### src/rtl/iddrx2_align_ctrl.sv
// iddrx2_align_ctrl
//   Word-alignment sequencer for an x2-gearing input DDR cell. During link
//   training it watches the SCLK-domain word {Q3,Q2,Q1,Q0}. It pulses ALIGNWD,
//   one slip per pulse, until PATTERN is seen on MATCH_CNT consecutive cycles,
//   then reports lock. If MAX_SLIPS slips are used up without lock, it reports FAIL.
//
// Ports
//   i_sclk       system clock, the same SCLK as the IDDRX2E
//   i_rst        asynchronous active-high reset
//   i_start      begin or restart alignment (level, sampled on i_sclk)
//   i_q0..i_q3   deserialized bits from the IDDRX2E
//   o_alignwd    one-cycle slip request to IDDRX2E.ALIGNWD
//   o_busy       alignment attempt in progress (SETTLE/CHECK/SLIP)
//   o_locked     pattern aligned
//   o_fail       slips exhausted without lock
//   o_slip_cnt   slips issued in the current attempt
//
// Build option
//   IDDRX2_ALIGN_MONITOR_EN: keep comparing while locked. After ERR_LIMIT
//   consecutive bad words, drop lock and re-settle. SLIP_CNT is kept.
module iddrx2_align_ctrl #(
  parameter logic [3:0]  PATTERN    = 4'b0011,
  parameter int unsigned SETTLE_CYC = 8,
  parameter int unsigned MATCH_CNT  = 16,
  parameter int unsigned MAX_SLIPS  = 7,
  parameter int unsigned ERR_LIMIT  = 4
) (
  input  logic       i_sclk,
  input  logic       i_rst,
  input  logic       i_start,
  input  logic       i_q0,
  input  logic       i_q1,
  input  logic       i_q2,
  input  logic       i_q3,
  output logic       o_alignwd,
  output logic       o_busy,
  output logic       o_locked,
  output logic       o_fail,
  output logic [2:0] o_slip_cnt
);

  localparam logic [7:0] SettleLast = 8'(SETTLE_CYC - 1);
  localparam logic [7:0] MatchLast  = 8'(MATCH_CNT - 1);
  localparam logic [2:0] SlipMax    = 3'(MAX_SLIPS);

  typedef enum logic [2:0] {
    StIdle, StSettle, StCheck, StSlip, StLock, StFailed
  } state_t;

  state_t     r_state;
  logic [7:0] r_settle_cnt;
  logic [7:0] r_run_cnt;
  logic [2:0] r_slip_cnt;
  logic       r_alignwd;
  logic       r_busy;
  logic       r_locked;
  logic       r_fail;

  logic [3:0] w_word;
  logic       w_match;

  assign w_word  = {i_q3, i_q2, i_q1, i_q0};
  // An X on Q makes this compare X, so the if() below takes the mismatch path.
  assign w_match = (w_word == PATTERN);

`ifdef IDDRX2_ALIGN_MONITOR_EN
  localparam logic [3:0] ErrLast = 4'(ERR_LIMIT - 1);
  logic [3:0] r_err_cnt;
`else
  // ERR_LIMIT only matters for the lock monitor. This empty block keeps the
  // parameter referenced in the default build.
  if (ERR_LIMIT == 0) begin : g_err_limit_unused
  end
`endif

  always_ff @(posedge i_sclk or posedge i_rst) begin
    if (i_rst) begin
      r_state      <= StIdle;
      r_settle_cnt <= 8'd0;
      r_run_cnt    <= 8'd0;
      r_slip_cnt   <= 3'd0;
      r_alignwd    <= 1'b0;
      r_busy       <= 1'b0;
      r_locked     <= 1'b0;
      r_fail       <= 1'b0;
`ifdef IDDRX2_ALIGN_MONITOR_EN
      r_err_cnt    <= 4'd0;
`endif
    end else begin
      // ALIGNWD is only ever raised on entry to SLIP, so it lasts one cycle.
      r_alignwd <= 1'b0;
      case (r_state)
        StIdle, StFailed: begin
          if (i_start) begin
            r_state      <= StSettle;
            r_settle_cnt <= 8'd0;
            r_slip_cnt   <= 3'd0;
            r_locked     <= 1'b0;
            r_fail       <= 1'b0;
            r_busy       <= 1'b1;
          end
        end
        StSettle: begin
          if (r_settle_cnt == SettleLast) begin
            r_state   <= StCheck;
            r_run_cnt <= 8'd0;
          end else begin
            r_settle_cnt <= r_settle_cnt + 8'd1;
          end
        end
        StCheck: begin
          if (w_match) begin
            if (r_run_cnt == MatchLast) begin
              r_state  <= StLock;
              r_locked <= 1'b1;
              r_busy   <= 1'b0;
`ifdef IDDRX2_ALIGN_MONITOR_EN
              r_err_cnt <= 4'd0;
`endif
            end else begin
              r_run_cnt <= r_run_cnt + 8'd1;
            end
          end else if (r_slip_cnt < SlipMax) begin
            r_state    <= StSlip;
            r_alignwd  <= 1'b1;
            r_slip_cnt <= (r_slip_cnt == 3'd7) ? 3'd7 : r_slip_cnt + 3'd1;
          end else begin
            r_state <= StFailed;
            r_fail  <= 1'b1;
            r_busy  <= 1'b0;
          end
        end
        StSlip: begin
          r_state      <= StSettle;
          r_settle_cnt <= 8'd0;
        end
        StLock: begin
          if (i_start) begin
            r_state      <= StSettle;
            r_settle_cnt <= 8'd0;
            r_slip_cnt   <= 3'd0;
            r_locked     <= 1'b0;
            r_fail       <= 1'b0;
            r_busy       <= 1'b1;
          end
`ifdef IDDRX2_ALIGN_MONITOR_EN
          else if (w_match) begin
            r_err_cnt <= 4'd0;
          end else if (r_err_cnt == ErrLast) begin
            // Lock lost: re-settle without clearing the slip history.
            r_state      <= StSettle;
            r_settle_cnt <= 8'd0;
            r_err_cnt    <= 4'd0;
            r_locked     <= 1'b0;
            r_busy       <= 1'b1;
          end else begin
            r_err_cnt <= r_err_cnt + 4'd1;
          end
`endif
        end
        default: r_state <= StIdle;
      endcase
    end
  end

  assign o_alignwd  = r_alignwd;
  assign o_busy     = r_busy;
  assign o_locked   = r_locked;
  assign o_fail     = r_fail;
  assign o_slip_cnt = r_slip_cnt;

endmodule

### config.mk
export PLATFORM = ihp-sg13g2
export DESIGN_NAME = iddrx2_align_ctrl
export DESIGN_NICKNAME = d
export VERILOG_FILES = /design/src/rtl/iddrx2_align_ctrl.sv
export SDC_FILE = /design/constraint.sdc
export NUM_CORES = 1
export LEC_CHECK = 0
export BUFFER_PORTS_ARGS = -buffer_cell sg13g2_buf_2
export CAP_MARGIN = 20
export CORE_MARGIN = 22
export CORE_UTILIZATION = 31
export DETAILED_ROUTE_END_ITERATION = 8
export HOLD_SLACK_MARGIN = 0.08
export SLEW_MARGIN = 20
export SYNTH_ARGS = -nofsm -noshare
export SYNTH_HDL_FRONTEND = slang
export SYNTH_SLANG_ARGS = --single-unit
### constraint.sdc
create_clock -name i_sclk -period 2.4 [get_ports i_sclk]
set_input_delay 0.48 -clock i_sclk [delete_from_list [all_inputs] [get_ports i_sclk]]
set_output_delay 0.48 -clock i_sclk [all_outputs]
set_load 0.02 [all_outputs]
### After elaboration in Yosys (flattened, before gate mapping)

Cells that the tools add are included.

| cells by class | value |
|---|---|
| divide/modulo/power cells | 0 |
| add/subtract/negate cells | 3 |
| shift-type cells | 0 |
| multiplexer cells | 33 |
| eq/ne operators | 20 |
| $lt $le $gt $ge | 1 |
| bitwise gates (word level) | 0 |
| reductions and logical operators | 12 |
| multipliers | 0 |

Operators by type and width:

| operator | number |
|---|---|
| $mux W8 | 5 |
| $mux W3 | 9 |
| $pmux W8 S3 | 1 |
| $reduce_and A4 Y1 | 5 |
| $add A8 B1 Y8 const B | 2 |
| $ne A2 B2 Y1 const B | 8 |
| $pmux W8 S2 | 1 |
| $mux W1 | 12 |
| $pmux W3 S4 | 1 |
| $eq A3 B3 Y1 const B | 3 |
| $eq A8 B3 Y1 const B | 1 |
| $eq A8 B4 Y1 const B | 1 |
| $eq A3 B2 Y1 const B | 2 |
| $ne A3 B3 Y1 const B | 2 |
| $pmux W1 S2 | 3 |
| $pmux W3 S2 | 1 |
| $reduce_and A3 Y1 | 2 |
| $eq A4 B2 Y1 const B | 1 |
| $reduce_bool A2 Y1 | 2 |
| $add A3 B1 Y3 const B | 1 |
| $eq A3 B1 Y1 const B | 1 |
| $logic_not A3 Y1 | 1 |
| $lt A3 B3 Y1 const B | 1 |
| $reduce_bool A3 Y1 | 1 |
| 2 further kinds | 2 |

| storage, ports and cells | value |
|---|---|
| word-level logic and storage cells | 77 |
| memory bits (read-only) | 0 |
| memories kept | 0 |
| bits in writable memories | 0 |
| input bits | 7 |
| latch bits | 0 |
| register bits after elaboration | 26 |

### Logic depth before layout (Yosys ltp)

Gate-level depths: netlist (run 1).

| logic depth | value |
|---|---|
| word-level depth | 5 |
| depth in mapped cells | 6 |
| depth with buffers taken out | 5 |

### Least setup slack after synthesis (run 1)

OpenSTA, ideal clock, no wires.

| timing path | value |
|---|---|
| path kind | input to register |
| start | in i_q2 |
| end | reg r_run_cnt[0] |
| slack | 1.147 ns |
| path buffers | 0 |
| data required time | 2.277 ns |
| setup time | 0.123 ns |
| arrival time | 1.130 ns |
| stages | 5 |
| cells stage by stage | nor2_1 > and3_1 > nand3b_1 > a21o_1 > mux2_2 |

| on the way | value |
|---|---|
| cells in the longest elaborated chain, start to end | 3 |

RTL lines:

| what | line | text |
|---|---|---|
| from (decl) | 33 | `input logic i_q2,` |
| $eq A4 B2 Y1 | 64 | `assign w_match = (w_word == PATTERN);` |
| $ne A2 B2 Y1 (no source line) | n/a |  |
| $reduce_and A4 Y1 (no source line) | n/a |  |
| to (signal assigned) | 121 | `r_run_cnt <= r_run_cnt + 8'd1;` |
| to (decl) | 52 | `logic [7:0] r_run_cnt;` |

Every way passes these cells.
A chain may end at the register's enable or synchronous reset.

### Worst setup path after layout (run 1)

| timing path | value |
|---|---|
| start | in i_q2 |
| end | reg r_run_cnt[2] |

The elaborated chain is that of the path after synthesis.

==> results of run 1 <==
[routing by layer]
metal / part of all wire, % / global-route usage [%] / vias to the layer above
Metal3: 46 / 5.65 / 8
Metal4: 1.4 / 0 / 0
Metal2: 53 / 7.61 / 488
Metal1: - / - / 595
Metal5: 0 / 0 / -
[through the flow]
| stage | hold slack (ps) | std cells | util (%) |
|---|---|---|---|
| CTS | 302 | 171 | 34.8 |
| finish | 299 | 171 | 34.8 |
| global route | 310 | 171 | 34.8 |
| global placement | 283 | 164 | 33.7 |
| floorplan | 284 | 147 | - |
| detailed placement | 288 | 164 | 33.7 |
[flip-flops by register name (all words and copies together) (netlist names)]
signal,cells
r_state,3
r_settle_cnt,8
o_slip_cnt,3
o_alignwd,1
o_locked,1
o_fail,1
o_busy,1
r_run_cnt,8
[worst reg2reg max path, stage delays in order (launching register included)]
cell      delay [ps]
dfrbpq_1         270
inv_4             60
or3_1            210
nor3_2           150
buf_1            190
nand3_1          110
a22oi_1          100
[cells by family (layout without fill, tap and decap cells)]
group	after synthesis	in the layout	share of synthesized area [%]
and+or+nand+nor	67	67	26.4
xor gates and xnor gates	5	5	2.95
AOI/OAI and AO/OA	36	36	14.4
DFF	26	26	51.7
buffers and inverters	11	35	3.02
muxes	2	2	1.55
[final timing paths]
check	start	to	slack [ps]	cells after the start
max in group asynchronous	i_rst	r_settle_cnt[2]$_DFFE_PP0P_	1430	3
max reg2reg	r_state[1]$_DFFE_PP0P_	r_run_cnt[2]$_DFFE_PP0P_	1210	6
min	o_locked$_DFFE_PP0P_	o_locked$_DFFE_PP0P_	300	2
max	i_q2	r_run_cnt[2]$_DFFE_PP0P_	1120	7
min reg2reg	o_locked$_DFFE_PP0P_	o_locked$_DFFE_PP0P_	300	2
min in group asynchronous	i_rst	r_run_cnt[3]$_DFFE_PP0P_	680	2
[layout make-up]
type                       instances  area (sq um)
fill                             507          5030
sequential                        26          1270
clock buffer                       5          72.6
inverter                          10          59.9
clock inverter                     2          10.9
multi-input combinational        110          1120
timing repair buffer              18           154
[cells in the mapped netlist, types with 4 or more instances]
master    count
dfrbpq_1     26
nor2_1       14
a21oi_1      13
o21ai_1      13
nand3_1      12
inv_1         9
nand2_1       7
a22oi_1       5
and2_1        5
nor3_1        5
a21o_1        4
and3_1        4
nand2b_1      4
[placed cells by master, fill, tap and decap left out, types with 2 or more instances in the layout]
master,instances
nor3_2,3
a21o_1,4
nand2b_1,4
xnor2_1,2
nor3_1,5
o21ai_1,13
nand3b_1,2
nand4_1,2
buf_2,13
buf_1,5
nand2_1,7
and3_1,4
buf_4,5
dfrbpq_1,26
xor2_1,3
a21oi_1,13
nand3_1,12
a22oi_1,5
inv_1,11
nor2_1,14
and2_1,5
and4_1,2
[where the power goes]
group / total [uW] / internal (uW) / switching [uW]
registers: 764 / 708 / 55.9
logic: 257 / 99.1 / 158
clock network: 174 / 79.6 / 94.4
==> run summary, run 1 <==
Status = finished, final reports clean
Max-fanout violation count = 0
Unique masters post-synth = 31
Slew @ Worst Pin = 240 ps
Io pins = 14
CP startpoint kind = input pin
Vias in the first global route = 1119
Tapcell Cnt = 0
Crit-path max cell delay = 190 ps
Most used cell, CP = nand3_1
Register area share after synthesis = 51.7%
Clock Skews = 4.28 ps
Pin count of the biggest net entering global routing = 9
CP Capture Type = flip-flop
Max IR drop VDD = 3.82 mV
Final worst setup slack = 1120 ps
Setup Total Neg Slack = 0 ps
Clock Tree Buf Depth = 2
Starting density of the core = 31.9%
# hold bufs at CTS = 0
DRT antenna net count = 0
Top delay family on crit path = simple AND/OR/NAND/NOR gates
Design area = 0.00269 sq mm
DRC errors left = 0
Die ar. = 0.0177 sq mm
WL per Instance = 23.3 microns
TritonCTS Buffers = 5
Global route total overflow = 0
YS warnings = 1
Yosys reg bits = 26
Metal3 routed WL = 1840 microns
FMAX = 0.779 GHz
Metal4 wire len = 54 microns
CP cell instances = buf_2 -> nor2_1 -> nand3_1 -> nor3_2 -> buf_1 -> nand3_1 -> a22oi_1
Fin crit period = 1280 ps
DR vias = 1091
P&R area growth vs syn = 9.06%
Clock latency on the worst-skew pair = 200 ps
Core ar. = 0.00772 sq mm
Most used DFF post-synth = dfrbpq_1
Width of the die = 133 microns
Hold Path Class = reg2reg
Final setup viols = 0
Nets = 178
Routed wire length = 3990 microns
Drt initial violations = 50
Antenna violations before repair = 0
Share of layout cells above drive strength 1 = 15.2%
Clk slew on worst S/H paths = 50 ps
First-pass GRT wire length = 6350 microns
Pleak = 0.323 uW
# Max-Cap Violations = 0
Crit share post-route = 53.5%
Tot Pwr = 1200 uW
WP buf/inv = 2
Root buf cell = buf_4
Tot GR Track Use = 3.26%
Rows = 23
Crit path max fanout = 7
Area leader, netlist = dfrbpq_1
P per Cell Area = 445 mW/mm^2
Chip height = 133 microns
Setup CP Type = in2reg
IO Port Bufs = 13
Slowest-stage cell, CP = buf_1
TritonCTS clock tree = built
Detailed placer's ending HPWL = 2980 microns
Most area-consuming cells after synthesis = dfrbpq_1 52%, a21oi_1 4.8%, o21ai_1 4.8%
Vias per inst = 6.38
# H-tree levels = 2
Slew Limit Fails = 0
Cell Area, Synth = 0.00246 sq mm
DRT Pass-1 Iters = 4
Critical Path RT = 2470 ps
RD Place Congestion = 0.497
Syn Area/Cell = 16.8 sq um
Fin. Hold Viols = 0
Ant. Diodes = 0
Worst slew margin = 90.4%
RSZ-0062 raised after global routing = no
Post-cts sizing count = 0
DP Area = 0.00260 sq mm
Cells after synthesis = 147
Worst EP arrival = 1350 ps
Clk sinks = 26
# Post-CTS Setup Buffers = 0
Top-area cell type share of the netlist area = 51.7%
Metal2 wire length = 2100 microns
Mapped Nets = 154
Worst slack at placement = 909 ps
Note: power is estimated with default switching activity, not from simulation.
==> run 2, diff against run 1 <==
clock period = 1.3 ns   (was 2.4 ns; I/O delays follow)
==> run 2 against run 1 <==
Compared with the run above: clock skew rose by 5.9 ps; critical path depth fell by 2; final cell count rose by 4.7%; first-iteration DRC count rose by 6.0%; combinational power rose by 96%; design area rose by 2.2%.
==> run summary, run 2 (synthesis gave the netlist of run 1 again) <==
Setup Total Neg Slack = 0 ps
First-pass GRT wire length = 6380 microns
Metal3 routed WL = 1800 microns
FMAX = 0.874 GHz
Tot GR Track Use = 3.27%
Switching Share = 26.1%
Io pins = 14
Metal4 wire len = 19 microns
Root buf cell = buf_4
CP Capture Type = flip-flop
Antenna violations before repair = 0
Width of the die = 133 microns
DRT Pass-1 Iters = 4
Slew @ Worst Pin = 241 ps
Placed insts = 172
Pin count of the biggest net entering global routing = 8
Metal2 wire length = 2260 microns
Worst slew margin = 90.4%
Top delay family on crit path = simple AND/OR/NAND/NOR gates
Max-fanout violation count = 0
Slowest-stage cell, CP = dfrbpq_1
Reg-to-reg startpoint = r_run_cnt[1]$_DFFE_PP0P_
Vias in the first global route = 1101
Fin cells = 179
Crit share post-route = 88.0%
IO Port Bufs = 13
RSZ-0062 raised after global routing = no
# Post-CTS Setup Buffers = 0
Tapcell Cnt = 0
P per Cell Area = 813 mW/mm^2
Die ar. = 0.0177 sq mm
Power share of the sequential group = 62.8%
DRT antenna net count = 0
Global route total overflow = 0
Status = finished, final reports clean
Share of layout cells above drive strength 1 = 14.5%
Reg2reg path depth = 5
WP buf/inv = 0
Clk slew on worst S/H paths = 50 ps
Detailed placer's ending HPWL = 3160 microns
Post-cts sizing count = 0
CP startpoint kind = flip-flop
Clock latency on the worst-skew pair = 200 ps
P&R area growth vs syn = 11.4%
Ant. Diodes = 0
CP endpoint = r_run_cnt[7]$_DFFE_PP0P_
Worst path depth = 5
CP cell instances = and4_1 -> nand4_1 -> or3_2 -> o21ai_1 -> a21o_1
Crit path max fanout = 6
# Max-Cap Violations = 0
Clock Power Share = 14.6%
# H-tree levels = 2
Routed wire length = 4080 microns
Core ar. = 0.00772 sq mm
Combinational share of power = 22.6%
Final worst setup slack = 156 ps
# hold bufs at CTS = 0
Layout fillers = 497
Pleak = 0.321 uW
Slew Limit Fails = 0
RR Endpoint = r_run_cnt[7]$_DFFE_PP0P_
Fin crit period = 1140 ps
Rows = 23
Psw = 582 uW
Critical Path RT = 1390 ps
Vias per inst = 6.23
Crit-path max cell delay = 240 ps
Nets = 186
DR vias = 1115
Setup CP Type = reg2reg
Final setup viols = 0
Most frequent cells in the layout = 26 x dfrbpq_1, 14 x nor2_1
WL per Instance = 22.8 microns
Flop2flop setup slack = 160 ps
Starting density of the core = 31.9%
Fin. Hold Viols = 0
CP Launch Point = r_run_cnt[1]$_DFFE_PP0P_
DRC errors left = 0
Clock Skews = 10.2 ps
Worst slack at placement = 56.0 ps
Top Layer Used = Metal4
Biggest regs = r_run_cnt x8, r_settle_cnt x8
Clock Tree Buf Depth = 2
Smallest hold slack = 297 ps
TritonCTS Buffers = 5
Chip height = 133 microns
Drt initial violations = 53
Max IR drop VDD = 5.86 mV
RD Place Congestion = 0.496
Worst EP arrival = 1230 ps
Hold Path Class = in2reg
Design area = 0.00275 sq mm
DP Area = 0.00266 sq mm
TritonCTS clock tree = built
Commonest non-fill, non-tap cell in the layout = dfrbpq_1
Pint = 1650 uW
Clk sinks = 26
==> run 2: cell count changes in the layout (fill, tap and decap cells not counted) <==
cell   delta
buf_1     +8
==> run 2: tightest hold or removal path, delay by kind of cell <==
| kind | cells | cell delay (ps) |
|---|---|---|
| buf+inv | 1 | 60 |
| compound gates | 1 | 50 |
| simple gates | 2 | 90 |
==> run 2: cell type report <==
type,instances,area (sq um),area share (%)
clock buffer,5,72.6,2.64
clock inverter,2,10.9,0.397
inverter,10,59.9,2.18
multi-input combinational,110,1120,40.6
sequential,26,1270,46.4
timing repair buffer,26,212,7.73
==> run 2: how the worst min path moves through the flow <==
stage	end	startpoint	cells past startpoint
after floorplan	r_settle_cnt[1]$_DFFE_PP0P_	r_settle_cnt[1]$_DFFE_PP0P_	2
after global placement	o_locked$_DFFE_PP0P_	o_locked$_DFFE_PP0P_	2
after detailed placement	o_locked$_DFFE_PP0P_	o_locked$_DFFE_PP0P_	2
after CTS	r_state[2]$_DFFE_PP0P_	i_start	4
after global routing	r_state[2]$_DFFE_PP0P_	i_start	4
final	r_state[2]$_DFFE_PP0P_	i_start	4
==> run 2: layer usage <==
| layer | up-vias | track usage (%) |
|---|---|---|
| Metal5 | - | 0 |
| Metal2 | 499 | 7.95 |
| Metal1 | 608 | - |
| Metal3 | 8 | 5.41 |
| Metal4 | 0 | 0 |
==> run 2: power by group through the flow <==
| stage | Sequential [uW] | Clock, uW | Combinational [uW] |
|---|---|---|---|
| 6_report | 1400 | 326 | 504 |
| 5_1_grt | 1420 | 361 | 565 |
| 4_1_cts | 1400 | 337 | 511 |
| 3_5_place_dp | 1420 | 0 | 510 |
| 3_3_place_gp | 1420 | 0 | 501 |
| 2_1_floorplan | 1440 | 0 | 299 |
==> run 2: stage by stage <==
step                utilization [%]  power (uW)
finish                         35.6        2230
global placement               34.5        1920
global route                   35.6        2340
floorplan                         -        1740
CTS                            35.6        2250
detailed placement             34.5        1930
==> run 3, diff against run 2 <==
CORE_UTILIZATION = 50   (was 31)
PLACE_DENSITY = 0.71   (was not set)
==> run 3 against run 2 <==
Compared with the run above: die area fell by 26%; critical path depth did not move; sequential power barely moved; sequential share of layout area rose by 0.37 points; critical path type unchanged.
==> run summary, run 3 (synthesis gave the netlist of run 1 again) <==
Status = finished, final reports clean
CP startpoint kind = flip-flop
P&R area growth vs syn = 10.5%
Biggest regs = r_run_cnt x8, r_settle_cnt x8
Multi-input gate area = 0.00112 sq mm
Worst hold path stage count = 4
WL per Instance = 23.4 microns
DRT Pass-1 Iters = 4
Core ar. = 0.00477 sq mm
TritonCTS Buffers = 5
Most frequent cells in the layout = 26 x dfrbpq_1, 14 x nor2_1, 13 x a21oi_1, 13 x o21ai_1, 13 x buf_2
Setup Total Neg Slack = 0 ps
Reg2reg path depth = 5
CP Capture Type = flip-flop
Chip height = 114 microns
Starting density of the core = 51.7%
Fin. Hold Viols = 0
Slew @ Worst Pin = 258 ps
P per Cell Area = 813 mW/mm^2
WP buf/inv = 0
FMAX = 0.885 GHz
Rows = 18
Clock Tree Buf Depth = 2
CP cell instances = nor2b_2 -> nand2_1 -> nor2_2 -> a21o_1 -> mux2_2
TritonCTS clock tree = built
Crit-path max cell delay = 240 ps
# H-tree levels = 2
Max IR drop VDD = 22.4 mV
Width of the die = 114 microns
# Max-Cap Violations = 0
Setup CP Type = reg2reg
DP Area = 0.00264 sq mm
RSZ-0062 raised after global routing = no
Post-cts sizing count = 0
Design area = 0.00272 sq mm
Worst slew margin = 89.7%
# Post-CTS Setup Buffers = 0
Detailed placer's ending HPWL = 3150 microns
# hold bufs at CTS = 0
Pin count of the biggest net entering global routing = 9
Clock Skews = 2.98 ps
Vias in the first global route = 1148
Antenna violations before repair = 0
Crit share post-route = 86.9%
Smallest hold slack = 292 ps
Worst slack at placement = 126 ps
Tot GR Track Use = 4.86%
Commonest non-fill, non-tap cell in the layout = dfrbpq_1
Max-fanout violation count = 0
Tapcell Cnt = 0
DRT antenna net count = 0
IO Port Bufs = 13
Io pins = 14
First-pass GRT wire length = 6930 microns
Critical Path RT = 1380 ps
Tot Pwr = 2210 uW
Hold Path Class = in2reg
DRC errors left = 0
Clock latency on the worst-skew pair = 190 ps
Vias per inst = 6.68
Slowest-stage cell, CP = dfrbpq_1
Routed wire length = 4120 microns
DR vias = 1175
Root buf cell = buf_4
Nets = 183
Seq. cell area = 0.00127 sq mm
Share of layout cells above drive strength 1 = 14.8%
Die ar. = 0.0130 sq mm
Final worst setup slack = 170 ps
Global route total overflow = 0
Clk slew on worst S/H paths = 50 ps
Clk sinks = 26
Ant. Diodes = 0
Top delay family on crit path = simple AND/OR/NAND/NOR gates
Drt initial violations = 92
Worst path depth = 5
Slew Limit Fails = 0
Fin crit period = 1130 ps
Final setup viols = 0
Layout fillers = 279
Worst EP arrival = 1210 ps
RD Place Congestion = 0.513
Crit path max fanout = 6
Pleak = 0.137 uW
run 3: changes by cell type in the layout (fill, tap and decap cells not counted):
cell / previous run / this run
buf_1: 13 / 10
run 3: worst reg2reg max path: cells and delay by family, from the launching register on:
| family | cells | stage delay [ps] |
|---|---|---|
| AND/OR/NAND/NOR | 3 | 530 |
| flip-flops | 1 | 240 |
| AO/OA/AOI/OAI | 1 | 130 |
| multiplexers | 1 | 110 |
run 3: area by class of cell:
class	instances	share of cell area, %
flip-flops and latches	26	46.8
multi-input cells	110	41.0
repair buffers	23	7.00
clock buffers	5	2.66
inverters	10	2.20
clock inverters	2	0.400
run 3: layer usage:
metal / up-vias / global-route usage [%] / routed length [microns]
Metal1: 606 / - / -
Metal3: 34 / 7.35 / 1800
Metal5: - / 0 / 0
Metal4: 0 / 0 / 137
Metal2: 535 / 12.8 / 2170
run 3: through the flow:
step	util (%)	std cells
global placement	55.4	169
global route	57.1	176
detailed placement	55.4	169
finish	57.1	176
floorplan	-	147
CTS	57.1	176
run 3: report_power, final:
| group | switching, uW | internal, uW |
|---|---|---|
| logic | 305 | 190 |
| registers | 99.1 | 1310 |
| clock network | 166 | 147 |
| total | 569 | 1640 |
run 3: path summary, 6_finish.rpt:
| check | start | to | slack (ps) |
|---|---|---|---|
| max in group asynchronous | i_rst | r_run_cnt[0]$_DFFE_PP0P_ | 570 |
| worst min register to register | o_fail$_DFFE_PP0P_ | o_fail$_DFFE_PP0P_ | 300 |
| worst max-delay path | r_state[0]$_DFFE_PP0P_ | r_run_cnt[0]$_DFFE_PP0P_ | 170 |
| worst max register to register | r_state[0]$_DFFE_PP0P_ | r_run_cnt[0]$_DFFE_PP0P_ | 170 |
| worst min-delay path | i_start | r_state[2]$_DFFE_PP0P_ | 290 |
| min in group asynchronous | i_rst | o_slip_cnt[2]$_DFFE_PP0P_ | 420 |
